File: config.mk
export PLATFORM = ihp-sg13g2
export DESIGN_NAME = rf_wb_arbiter
export DESIGN_NICKNAME = d
export VERILOG_FILES = /design/src/rtl/rf_wb_arbiter_pkg.sv /design/src/rtl/rf_wb_arbiter_grant.sv /design/src/rtl/rf_wb_arbiter.sv
export SDC_FILE = /design/constraint.sdc
export NUM_CORES = 1
export LEC_CHECK = 0
export BUFFER_PORTS_ARGS = -buffer_cell sg13g2_buf_2
export CORE_ASPECT_RATIO = 0.9
export CORE_MARGIN = 24
export CORE_UTILIZATION = 35
export DETAILED_ROUTE_END_ITERATION = 10
export MAX_ROUTING_LAYER = Metal4
export SLEW_MARGIN = 5
export SYNTH_ARGS = -nofsm -noshare
export SYNTH_HDL_FRONTEND = slang
export SYNTH_SLANG_ARGS = --single-unit
File: constraint.sdc
create_clock -name clk -period 1.7 [get_ports clk]
set_input_delay 0.255 -clock clk [delete_from_list [all_inputs] [get_ports clk]]
set_output_delay 0.255 -clock clk [all_outputs]
set_load 0.01 [all_outputs]
File: src/rtl/rf_wb_arbiter_pkg.sv
// rf_wb_arbiter_pkg
// Shared constants and types for the register-file writeback arbiter.
//   RF_REG_COUNT / RF_REG_SIZE / RF_REG_PTR_SIZE : default register-file geometry
//   REQ_INIT / REQ_ALU / REQ_LSU                 : requester index in the one-hot grant vector
//   rr_ptr_e                                     : which of ALU/LSU wins the next contention
package rf_wb_arbiter_pkg;

  localparam int RF_REG_COUNT    = 32;
  localparam int RF_REG_SIZE     = 32;
  localparam int RF_REG_PTR_SIZE = 5;

  localparam int REQ_INIT = 0;
  localparam int REQ_ALU  = 1;
  localparam int REQ_LSU  = 2;
  localparam int REQ_NUM  = 3;

  typedef enum logic {
    RR_FAVOR_ALU = 1'b0,
    RR_FAVOR_LSU = 1'b1
  } rr_ptr_e;

endpackage

File: src/rtl/rf_wb_arbiter_grant.sv
// wb_grant
// Combinational one-hot grant for the writeback arbiter.
// Init always wins; ALU vs LSU is fixed priority (ALU first) unless the
// RF_WB_RR_EN macro is defined, in which case a 1-bit pointer picks the winner.
// Ports:
//   init_valid, alu_valid, lsu_valid : request lines
//   ptr                              : favoured side (only with RF_WB_RR_EN)
//   grant[REQ_NUM-1:0]               : one-hot grant, indexed by REQ_INIT/REQ_ALU/REQ_LSU
module wb_grant
  import rf_wb_arbiter_pkg::*;
(
  input  logic               init_valid,
  input  logic               alu_valid,
  input  logic               lsu_valid,
`ifdef RF_WB_RR_EN
  input  rr_ptr_e            ptr,
`endif
  output logic [REQ_NUM-1:0] grant
);

  always_comb begin
    grant = '0;
    if (init_valid) begin
      grant[REQ_INIT] = 1'b1;
    end else if (alu_valid && lsu_valid) begin
`ifdef RF_WB_RR_EN
      if (ptr == RR_FAVOR_LSU) grant[REQ_LSU] = 1'b1;
      else                     grant[REQ_ALU] = 1'b1;
`else
      grant[REQ_ALU] = 1'b1;
`endif
    end else if (alu_valid) begin
      grant[REQ_ALU] = 1'b1;
    end else if (lsu_valid) begin
      grant[REQ_LSU] = 1'b1;
    end
  end

endmodule

File: src/rtl/rf_wb_arbiter.sv
// rf_wb_arbiter
// Arbitrates ALU, LSU and R0-init writebacks onto a single registered
// register-file write port, and tracks pending destinations in a busy
// scoreboard that stalls decode when a source register is still in flight.
// Build option: define RF_WB_RR_EN for round-robin ALU/LSU arbitration
// (default build is fixed priority ALU > LSU).
// Ports:
//   clk, reset_n                        : clock, async active-low reset
//   alu_valid/ready/dst/data            : ALU writeback request
//   lsu_valid/ready/dst/data            : load writeback request
//   init_valid/ready/data               : R0 initialisation request
//   issue_valid, issue_dst              : decode marks issue_dst pending
//   FD_insn_src_0, FD_insn_src_1        : decode source indices
//   D_stall                             : a decode source is pending
//   W_en, W_dst, W_result               : registered register-file write
//   init_R0, init_R0_data               : registered R0 init
module rf_wb_arbiter
  import rf_wb_arbiter_pkg::*;
#(
  parameter int REG_COUNT    = RF_REG_COUNT,
  parameter int REG_SIZE     = RF_REG_SIZE,
  parameter int REG_PTR_SIZE = RF_REG_PTR_SIZE
) (
  input  logic                    clk,
  input  logic                    reset_n,
  input  logic                    alu_valid,
  output logic                    alu_ready,
  input  logic [REG_PTR_SIZE-1:0] alu_dst,
  input  logic [REG_SIZE-1:0]     alu_data,
  input  logic                    lsu_valid,
  output logic                    lsu_ready,
  input  logic [REG_PTR_SIZE-1:0] lsu_dst,
  input  logic [REG_SIZE-1:0]     lsu_data,
  input  logic                    init_valid,
  output logic                    init_ready,
  input  logic [REG_SIZE-1:0]     init_data,
  input  logic                    issue_valid,
  input  logic [REG_PTR_SIZE-1:0] issue_dst,
  input  logic [REG_PTR_SIZE-1:0] FD_insn_src_0,
  input  logic [REG_PTR_SIZE-1:0] FD_insn_src_1,
  output logic                    D_stall,
  output logic                    W_en,
  output logic [REG_PTR_SIZE-1:0] W_dst,
  output logic [REG_SIZE-1:0]     W_result,
  output logic                    init_R0,
  output logic [REG_SIZE-1:0]     init_R0_data
);

  logic [REQ_NUM-1:0]      grant_p0;
  logic                    alu_xfer_p0;
  logic                    lsu_xfer_p0;
  logic                    init_xfer_p0;

  logic                    w_en_p1;
  logic [REG_PTR_SIZE-1:0] w_dst_p1;
  logic [REG_SIZE-1:0]     w_result_p1;
  logic                    init_r0_p1;
  logic [REG_SIZE-1:0]     init_data_p1;

  logic [REG_COUNT-1:0]    busy;
  logic [REG_COUNT-1:0]    busy_nxt;

`ifdef RF_WB_RR_EN
  rr_ptr_e                 ptr;
`endif

  // ---- stage p0: combinational grant ----
  wb_grant u_grant (
    .init_valid (init_valid),
    .alu_valid  (alu_valid),
    .lsu_valid  (lsu_valid),
`ifdef RF_WB_RR_EN
    .ptr        (ptr),
`endif
    .grant      (grant_p0)
  );

  // A grant is only ever issued to a valid requester, so grant == transfer.
  assign init_xfer_p0 = grant_p0[REQ_INIT];
  assign alu_xfer_p0  = grant_p0[REQ_ALU];
  assign lsu_xfer_p0  = grant_p0[REQ_LSU];

  assign init_ready = init_xfer_p0;
  assign alu_ready  = alu_xfer_p0;
  assign lsu_ready  = lsu_xfer_p0;

  // Clears come from the write currently on the port; the set is applied
  // last so a same-cycle reissue of that register keeps it pending.
  always_comb begin
    busy_nxt = busy;
    if (w_en_p1)     busy_nxt[w_dst_p1] = 1'b0;
    if (init_r0_p1)  busy_nxt[0]        = 1'b0;
    if (issue_valid) busy_nxt[issue_dst] = 1'b1;
  end

  // No bypass: a source stays stalled until the edge after its write.
  assign D_stall = busy[FD_insn_src_0] | busy[FD_insn_src_1];

  // ---- stage p1: registered write port and scoreboard ----
  always_ff @(posedge clk or negedge reset_n) begin
    if (!reset_n) begin
      busy         <= '0;
      w_en_p1      <= 1'b0;
      w_dst_p1     <= '0;
      w_result_p1  <= '0;
      init_r0_p1   <= 1'b0;
      init_data_p1 <= '0;
`ifdef RF_WB_RR_EN
      ptr          <= RR_FAVOR_ALU;
`endif
    end else begin
      busy       <= busy_nxt;
      w_en_p1    <= alu_xfer_p0 | lsu_xfer_p0;
      init_r0_p1 <= init_xfer_p0;
      if (alu_xfer_p0) begin
        w_dst_p1    <= alu_dst;
        w_result_p1 <= alu_data;
      end else if (lsu_xfer_p0) begin
        w_dst_p1    <= lsu_dst;
        w_result_p1 <= lsu_data;
      end
      if (init_xfer_p0) init_data_p1 <= init_data;
`ifdef RF_WB_RR_EN
      if (alu_xfer_p0)      ptr <= RR_FAVOR_LSU;
      else if (lsu_xfer_p0) ptr <= RR_FAVOR_ALU;
`endif
    end
  end

  assign W_en         = w_en_p1;
  assign W_dst        = w_dst_p1;
  assign W_result     = w_result_p1;
  assign init_R0      = init_r0_p1;
  assign init_R0_data = init_data_p1;

endmodule

==> results.toml, run 1 <==
[global_route]
grt_max_degree = 17
grt_antenna_before_repair = 0
grt_overflow = 0
grt_pass1_vias = 4848
grt_pass1_wl_um = 35800
grt.total_usage_pct = 9.95

[pwr]
powerDensity_nw_per_um2 = 603
power_leakage_uw = 0.955
vdd.ir_drop.worst_uv = 7800

[timing]
finalCriticalPeriod_ps = 1540
setup_tns_ps = 0
period_share_pct = 90.7
worst_clock_skew_ps = 6.39
report.final.slew_viol_count = 0
tightest_slew_ps = 460
drv_fanout = 1
hold_ws_ps = 123
finalSetupViolCount = 0
clock.fmax_mhz = 648
finalHoldViolations = 0
rsz0062_at_grt = "false"
slew-limit-headroom_pct = 81.6

[clock_tree]
cts_setup_buffers = 0
clock_path_buffers = 2
clock-sinks = 103
post_cts_resized = 0
root_buffer = "buf_8"
cts_tree = "built"
clkSlewWorstSetupHoldPaths_ps = 30
ctsHtreeMaxLevel = 4
clkLatencyLatePin_ps = 300
cts_buffers = 17
cts.hold.buffers_added = 0

[cells_and_area]
diodes = 0
stdcell_count = 727
final_common_cell = "buf_2"
final_cell_mix = "208 x buf_2, 103 x dfrbpq_1, 102 x o21ai_1, 50 x nand2_1, 47 x nor2b_1"
syn_to_final_growth_pct = 29.2
nNetsFinal = 847
design_area_um2 = 11900
post-route-util_pct = 46.2
drive_gt1_share_pct = 32.0

[synth]
synth_xor_xnor_area_share_pct = 0
synth_area_leader_cell = "dfrbpq_1"
synth.avg_cell_area_um2 = 19.2
synth-seq-area-share_pct = 54.6
synth-simple-area-share_pct = 14.0
synth_cells = 481
ys_warn_count = 1
ys_ff_latch = 103
synth_compound_area_share_pct = 13.9
synth_area_um2 = 9250
synthDistinctLibCells = 28
synthTopCellsByArea = "dfrbpq_1 55%, o21ai_1 10%, mux2_1 7.3%"
synthMuxAreaShare_pct = 12.6
synth_top_area_share_pct = 54.6
syn_nets = 608
synth_comb_area_leader = "simple AND/OR/NAND/NOR gates"

[critical_path]
slowest_stage = "mux4_1"
worst_path_largest_cell_delay_ps = 250
path_common_cell = "buf_2"
critPathKind = "input port to output pin"
startpoint_type = "input port"
worstSetupEndpointType = "output pin"
worstPathRequired_ps = 1440
path_max_fanout = 7
crit_chain = "buf_2 -> buf_1 -> mux4_1 -> nor2_1 -> mux2_1 -> or3_1 -> nand4_1 -> buf_2"
path_delay_family = "buffers and inverters"
crit_arrival_ps = 1290
cp_num_buf_inv = 3

[placement]
port_buffers = 201
placed_area_um2 = 11100
place.detailed.hpwl_um = 20200
finalWeightedCongestion = 0.755
place_inst = 701

[flow_run]
max_cap_viol_count = 0

[floorplan]
dieArea_um2 = 44400
dieHeight_um = 202
nWellTaps = 0
core-area_um2 = 25800
io_pins = 202
initial_core_util_pct = 35.8
chipWidth_um = 219
core.rowCount = 40

[route]
vias_per_cell = 6.15
drc = 0
metal2_length_um = 11900
drtIter0Drc = 201
drt-pass1-iter-count = 4
wl_per_cell_um = 33.2
wirelength_um = 24100
ant_nets = 0
wl_metal3_um = 11300
vias = 4472
dr_wl_metal4_um = 883
highest_layer = "Metal4"

[hold_path]
hold_class = "input port to flip-flop"

[status]
violations = "max-fanout violations"
status = "finished, violations left"
## synth_stat cells (all sizes together)
master  count
a21oi      38
a22oi       1
and2        1
and3        2
and4        2
buf        37
dfrbpq    103
inv         3
mux2       37
mux4       13
nand2      50
nand2b     13
nand3       4
nand3b      5
nand4       1
nor2        9
nor2b      47
nor3        4
nor4        5
o21ai     102
or2         3
or3         1
## cell families (layout without fill, tap and decap cells)
| family | Yosys count | in the layout |
|---|---|---|
| AOI/OAI and AO/OA | 141 | 141 |
| buffers and inverters | 40 | 286 |
| DFF | 103 | 103 |
| muxes | 50 | 50 |
| and+or+nand+nor | 147 | 147 |
## power breakdown
| part | switching, µW | internal [µW] |
|---|---|---|
| clock network | 681 | 1420 |
| registers | 284 | 3790 |
| logic | 474 | 544 |
## path summary, 6_finish.rpt
path                            slack (ps)                    startpoint  cells after the start                            to
worst min register to register         320  init_R0_data[28]$_DFFE_PN0P_                      1  init_R0_data[28]$_DFFE_PN0P_
worst max register to register         650          W_dst[1]$_DFFE_PN0P_                      3             busy[3]$_DFF_PN0_
worst min-delay path                   120                  alu_data[28]                      3      W_result[28]$_DFFE_PN0P_
min in group asynchronous              330                       reset_n                      2   init_R0_data[8]$_DFFE_PN0P_
worst max-delay path                   160              FD_insn_src_1[1]                      8                       D_stall
max in group asynchronous             1020                       reset_n                      3       W_result[4]$_DFFE_PN0P_
## worst register-to-register path, stage by stage, from the launching register on
cell	delay (ps)
dfrbpq_1	240
nand3_1	400
o21ai_1	190
o21ai_1	80
## through the flow
step                      total power [µW]  worst slack (ps)
final                                 7200               158
after global routing                  7470              47.4
after CTS                             7250               152
after detailed placement              5120               162
after global placement                5070               185
after floorplan                       4560               453
## flip-flops by register name, indices dropped and copies added, names as in the netlist
signal	flops
busy	32
W_result	32
W_dst	5
W_en	1
init_R0_data	32
init_R0	1
## layer usage
layer   vias to the layer above  global-route usage (%)
Metal1                     2264                       -
Metal2                     2083                    17.1
Metal3                      125                    12.2
Metal4                        0                       0
Metal5                        -                       -
## cell type report
cell class	instances	area (µm²)
repair buffers	257	2340
clock inverters	9	49.0
fillers	1513	13900
flip-flops and latches	103	5050
multi-input cells	338	3740
clock buffers	17	749
inverters	3	16.3
(Power assumes the default switching activity.)
==> run 2, diff against run 1 <==
--- a/config.mk
+++ b/config.mk
@@ -8,7 +8,7 @@
 export BUFFER_PORTS_ARGS = -buffer_cell sg13g2_buf_2
 export CORE_ASPECT_RATIO = 0.9
 export CORE_MARGIN = 24
-export CORE_UTILIZATION = 35
+export CORE_UTILIZATION = 29
 export DETAILED_ROUTE_END_ITERATION = 10
 export MAX_ROUTING_LAYER = Metal4
 export SLEW_MARGIN = 5
==> run 2 against run 1 <==
The flow still finishes with violations (max-fanout violations). Register-to-register slack lost 30 ps. Die area grew 16%. Routed wire length grew 0.79%. Fmax shrank 0.22%. Clock skew shrank 3.4 ps. Setup slack lost 3.4 ps. Sequential share of layout area grew 0.14 points.
==> results.toml, run 2 (same netlist as run 1, synthesis figures left out) <==
[status]
status = "finished, violations left"
violations = "max-fanout violations"

[placement]
placed_area_um2 = 11100
port_buffers = 201
finalWeightedCongestion = 0.732
post-place-ws_ps = 162
place_inst = 704
place.detailed.hpwl_um = 19900

[critical_path]
path_common_cell = "buf_2"
startpoint_type = "input port"
critPathKind = "input port to output pin"
path_delay_family = "simple AND/OR/NAND/NOR gates"
cp-startpoint = "FD_insn_src_0[0]"
crit_arrival_ps = 1290
cp_num_buf_inv = 2
worstPathRequired_ps = 1440
crit_chain = "buf_2 -> mux4_1 -> or2_1 -> and3_1 -> nor4_2 -> nand4_1 -> buf_2"
path_max_fanout = 8
slowest_stage = "mux4_1"
r2r_slack_ps = 620
worst_path_largest_cell_delay_ps = 280
worstSetupEndpointType = "output pin"
reg2reg_from = "W_dst[1]$_DFFE_PN0P_"

[cells_and_area]
stdcell_count = 730
final_common_cell = "buf_2"
drive_gt1_share_pct = 32.3
syn_to_final_growth_pct = 28.7
diodes = 0
design_area_um2 = 11900
nNetsFinal = 850
final_cell_mix = "215 x buf_2, 103 x dfrbpq_1, 102 x o21ai_1, 50 x nand2_1, 47 x nor2b_1"

[timing]
tightest_slew_ps = 502
finalCriticalPeriod_ps = 1550
setup_tns_ps = 0
period_share_pct = 90.9
finalWorstSetupSlack_ps = 154
worst_clock_skew_ps = 3.02
rsz0062_at_grt = "false"
drv_fanout = 1
report.final.slew_viol_count = 0
slew-limit-headroom_pct = 80.0
finalSetupViolCount = 0
finalHoldViolations = 0
clock.fmax_mhz = 647

[pwr]
p_sw_uw = 1410
power_leakage_uw = 1.29
vdd.ir_drop.worst_uv = 5930
comb_power_share_pct = 14.0
finalPower_uw = 7170
powerDensity_nw_per_um2 = 602
clkPwrFrac_pct = 29.8
p_seq_share_pct = 56.2
swShare_pct = 19.7
internal_power_uw = 5750

[global_route]
grt_pass1_vias = 4713
grt_antenna_before_repair = 0
grt_overflow = 0
grt_pass1_wl_um = 35600
grt.total_usage_pct = 8.69
grt_max_degree = 17

[floorplan]
chipWidth_um = 236
initial_core_util_pct = 29.6
core.rowCount = 44
core-area_um2 = 31300
io_pins = 202
dieArea_um2 = 51400
dieHeight_um = 217
nWellTaps = 0

[route]
vias = 4344
ant_nets = 0
wirelength_um = 24300
drc = 0
drtIter0Drc = 208
drt-pass1-iter-count = 4
wl_per_cell_um = 33.3
vias_per_cell = 5.95

[clock_tree]
ctsHtreeMaxLevel = 4
cts_buffers = 17
cts.hold.buffers_added = 0
clock_path_buffers = 2
clock-sinks = 103
clkSlewWorstSetupHoldPaths_ps = 30
root_buffer = "buf_8"
cts_tree = "built"
post_cts_resized = 0
clkLatencyLatePin_ps = 290
cts_setup_buffers = 0

[hold_path]
hold_class = "input port to flip-flop"
hold_start = "alu_data[7]"

[flow_run]
max_cap_viol_count = 0
[run 2: changes by cell type in the layout (fill, tap and decap cells not counted), sizes merged]
cell / before / now
buf: 274 / 277
[run 2: cell type report]
cell class              instances  area (µm²)
inverters                       3        16.3
repair buffers                260        2300
flip-flops and latches        103        5050
multi-input cells             338        3740
clock buffers                  17         749
fillers                      1965       19400
clock inverters                 9        49.0
[run 2: worst reg2reg max path: stages (launching register included)]
cell and delay, ps:
dfrbpq_1 240, nand3_1 450, o21ai_1 200, o21ai_1 70
[run 2: per-layer routing]
layer | wire length (µm) | global-route usage, % | part of all wire (%)
Metal2 | 12600 | 14.9 | 52
Metal3 | 11100 | 10.6 | 46
Metal5 | 0 | - | 0
Metal4 | 556 | 0.0419 | 2.3
[run 2: power by group through the flow]
stage               clock network (µW)  registers (µW)  logic [µW]
floorplan                            0            4000         569
detailed placement                   0            4060        1010
global placement                     0            4070         991
global route                      2290            4070        1110
finish                            2140            4030        1000
CTS                               2190            4030        1010
[run 2: worst paths after layout]
path,depth (start not counted),end
setup / recovery,7,D_stall
hold / removal,3,W_result[7]$_DFFE_PN0P_
setup reg to reg,3,busy[27]$_DFF_PN0_
hold reg to reg,2,busy[1]$_DFF_PN0_
max in group asynchronous,3,busy[1]$_DFF_PN0_
min in group asynchronous,1,init_R0_data[13]$_DFFE_PN0P_
[run 2: metrics by stage]
step / util [%] / hold WS (ps)
global placement: 35.5 / 302
floorplan: - / 279
detailed placement: 35.5 / 305
global route: 38.0 / 92.0
finish: 38.0 / 121
CTS: 38.0 / 91.2
==> run 3, diff against run 2 <==
--- a/config.mk
+++ b/config.mk
@@ -5,6 +5,7 @@
 export SDC_FILE = /design/constraint.sdc
 export NUM_CORES = 1
 export LEC_CHECK = 0
+export ABC_AREA = 1
 export BUFFER_PORTS_ARGS = -buffer_cell sg13g2_buf_2
 export CORE_ASPECT_RATIO = 0.9
 export CORE_MARGIN = 24
==> run 3 against run 2 <==
Synthesized cell count is 19% higher. Die area is 4.4% higher. Sequential power is 1% higher. Combinational power is 4% lower. Highest routed layer unchanged. Largest power group unchanged. Clock-buffer cell count stayed put. Clock skew hardly changed. Register-to-register slack better by 50 ps. First-iteration DRC count is 1.9% higher. Final cell count is 12% higher. The run still ends with max-fanout violations unresolved. Cell area is 1.6% higher. Area after synthesis is 5.6% higher.
==> results.toml, run 3 <==
[floorplan]
io_pins = 202
core-area_um2 = 32800
dieHeight_um = 222
chipWidth_um = 241
core.rowCount = 45
dieArea_um2 = 53600
initial_core_util_pct = 29.8
nWellTaps = 0

[synth]
synth.avg_cell_area_um2 = 17.0
synth_ff_type = "dfrbpq_1"
synth.most_common_cell = "o21ai_1"
synth_cells = 574
synthDistinctLibCells = 22
synth_area_leader_cell = "dfrbpq_1"
ys_ff_latch = 103
synth_top_area_share_pct = 51.7
synth_commonest_cells = "104 x o21ai_1, 103 x dfrbpq_1, 73 x nand3_1"
synth_area_um2 = 9770
synthTopCellsByArea = "dfrbpq_1 52%, o21ai_1 9.7%, nand3_1 6.8%"
ys_warn_count = 1
syn_nets = 701
synth-seq-area-share_pct = 51.7

[route]
drtIter0Drc = 212
wl_metal3_um = 12700
vias_per_cell = 5.73
drc = 0
wl_per_cell_um = 30.3
vias = 4680
wirelength_um = 24700
drt-pass1-iter-count = 4
ant_nets = 0
metal2_length_um = 11900
dr_wl_metal4_um = 187

[pwr]
power_leakage_uw = 1.37
internal_power_uw = 5660
powerDensity_nw_per_um2 = 594
p_seq_share_pct = 56.7
comb_power_share_pct = 13.4
vdd.ir_drop.worst_uv = 10500
swShare_pct = 21.2
clkPwrFrac_pct = 29.9
p_sw_uw = 1520
finalPower_uw = 7180

[placement]
place.detailed.hpwl_um = 20700
post-place-ws_ps = 279
finalWeightedCongestion = 0.767
place_inst = 791
port_buffers = 201

[critical_path]
startpoint_type = "input port"
reg2reg_from = "W_dst[0]$_DFFE_PN0P_"
worstSetupEndpointType = "output pin"
r2r_slack_ps = 670
crit_arrival_ps = 1180
critPathKind = "input port to output pin"
worstPathRequired_ps = 1440
path_max_fanout = 8
cp-startpoint = "FD_insn_src_0[2]"

[clock_tree]
cts_tree = "built"
clock_path_buffers = 2
ctsHtreeMaxLevel = 4
post_cts_resized = 0
cts_buffers = 17
cts.hold.buffers_added = 0
clkSlewWorstSetupHoldPaths_ps = 30
clkLatencyLatePin_ps = 290
clock-sinks = 103
cts_setup_buffers = 0
root_buffer = "buf_8"

[timing]
slew-limit-headroom_pct = 81.5
clock.fmax_mhz = 698
finalHoldViolations = 0
finalSetupViolCount = 0
finalWorstSetupSlack_ps = 266
report.final.slew_viol_count = 0
drv_fanout = 1
rsz0062_at_grt = "false"
tightest_slew_ps = 464
setup_tns_ps = 0
period_share_pct = 84.3
worst_clock_skew_ps = 3.39
finalCriticalPeriod_ps = 1430

[cells_and_area]
regArea_um2 = 5050
stdcell_count = 817
final_common_cell = "buf_2"
multi_input_area_um2 = 3810
diodes = 0
nNetsFinal = 937
fillerInstances = 2101
final_cell_mix = "204 x buf_2, 104 x o21ai_1, 103 x dfrbpq_1, 73 x nand3_1, 56 x nand2_1"
syn_to_final_growth_pct = 23.8
drive_gt1_share_pct = 29.9

[global_route]
grt_pass1_wl_um = 36100
grt.total_usage_pct = 8.43
grt_pass1_vias = 5002
grt_max_degree = 17
grt_antenna_before_repair = 0
grt_overflow = 0

[status]
status = "finished, violations left"
violations = "max-fanout violations"

[flow_run]
max_cap_viol_count = 0

[hold_path]
hold_start = "init_data[28]"
hold_class = "input port to flip-flop"
run 3: cell count changes after synthesis, moves of 7 or more:
cell	previous run	this run
buf_1	18	11
inv_1	3	23
nand3_1	4	73
nor2_1	9	38
nand2b_1	13	39
nor2b_1	47	2
mux4_1	13	0
nand2_2	0	12
run 3: cells by family after synthesis:
kind of cell / count (synthesis) / synth area share [%]
AND/OR/NAND/NOR: 224 / 19.4
buffers and inverters: 69 / 9.35
multiplexers: 32 / 5.95
AO/OA/AOI/OAI: 146 / 13.7
flip-flops: 103 / 51.7
run 3: worst paths after layout:
kind	end	depth (start not counted)
worst max-delay path	D_stall	12
worst min-delay path	init_R0_data[28]$_DFFE_PN0P_	2
worst max register to register	busy[10]$_DFF_PN0_	4
worst min register to register	W_result[6]$_DFFE_PN0P_	2
max in group asynchronous	init_R0_data[14]$_DFFE_PN0P_	3
min in group asynchronous	init_R0_data[30]$_DFFE_PN0P_	1
run 3: worst max-delay path, stage by stage:
cell and delay (ps):
buf_2 90, buf_4 120, buf_1 160, a21oi_1 100, o21ai_1 50, nand3_1 90
nand3_1 50, nand2_1 60, nand2b_2 40, nand2_2 50, nand2_2 30, buf_2 80
run 3: power by group through the flow:
stage               sequential (µW)  clock (µW)  combinational, µW
finish                         4070        2150                964
global route                   4120        2270               1080
CTS                            4070        2200                967
detailed placement             4090           0                968
global placement               4090           0                949
floorplan                      4010           0                569
run 3: layer usage:
metal   GRT usage, %  vias up  part of all wire [%]
Metal1             -     2507                     -
Metal2          13.1     2135                    48
Metal3          11.3       38                    51
Metal4             0        0                  0.76
Metal5             -        -                     0
run 3: final cells by class:
cell class              count  area share [%]
flip-flops and latches    103            41.7
clock inverters             9           0.405
repair buffers            258            18.7
multi-input cells         402            31.5
inverters                  28            1.52
clock buffers              17            6.20
run 3: metrics by stage:
| step | utilization, % | area (µm²) | hold slack [ps] |
|---|---|---|---|
| 2_1_floorplan | - | 9770 | 278 |
| 3_3_place_gp | 34.4 | 11300 | 292 |
| 3_5_place_dp | 34.4 | 11300 | 295 |
| 4_1_cts | 36.8 | 12100 | 136 |
| 5_1_grt | 36.8 | 12100 | 132 |
| 6_report | 36.8 | 12100 | 152 |
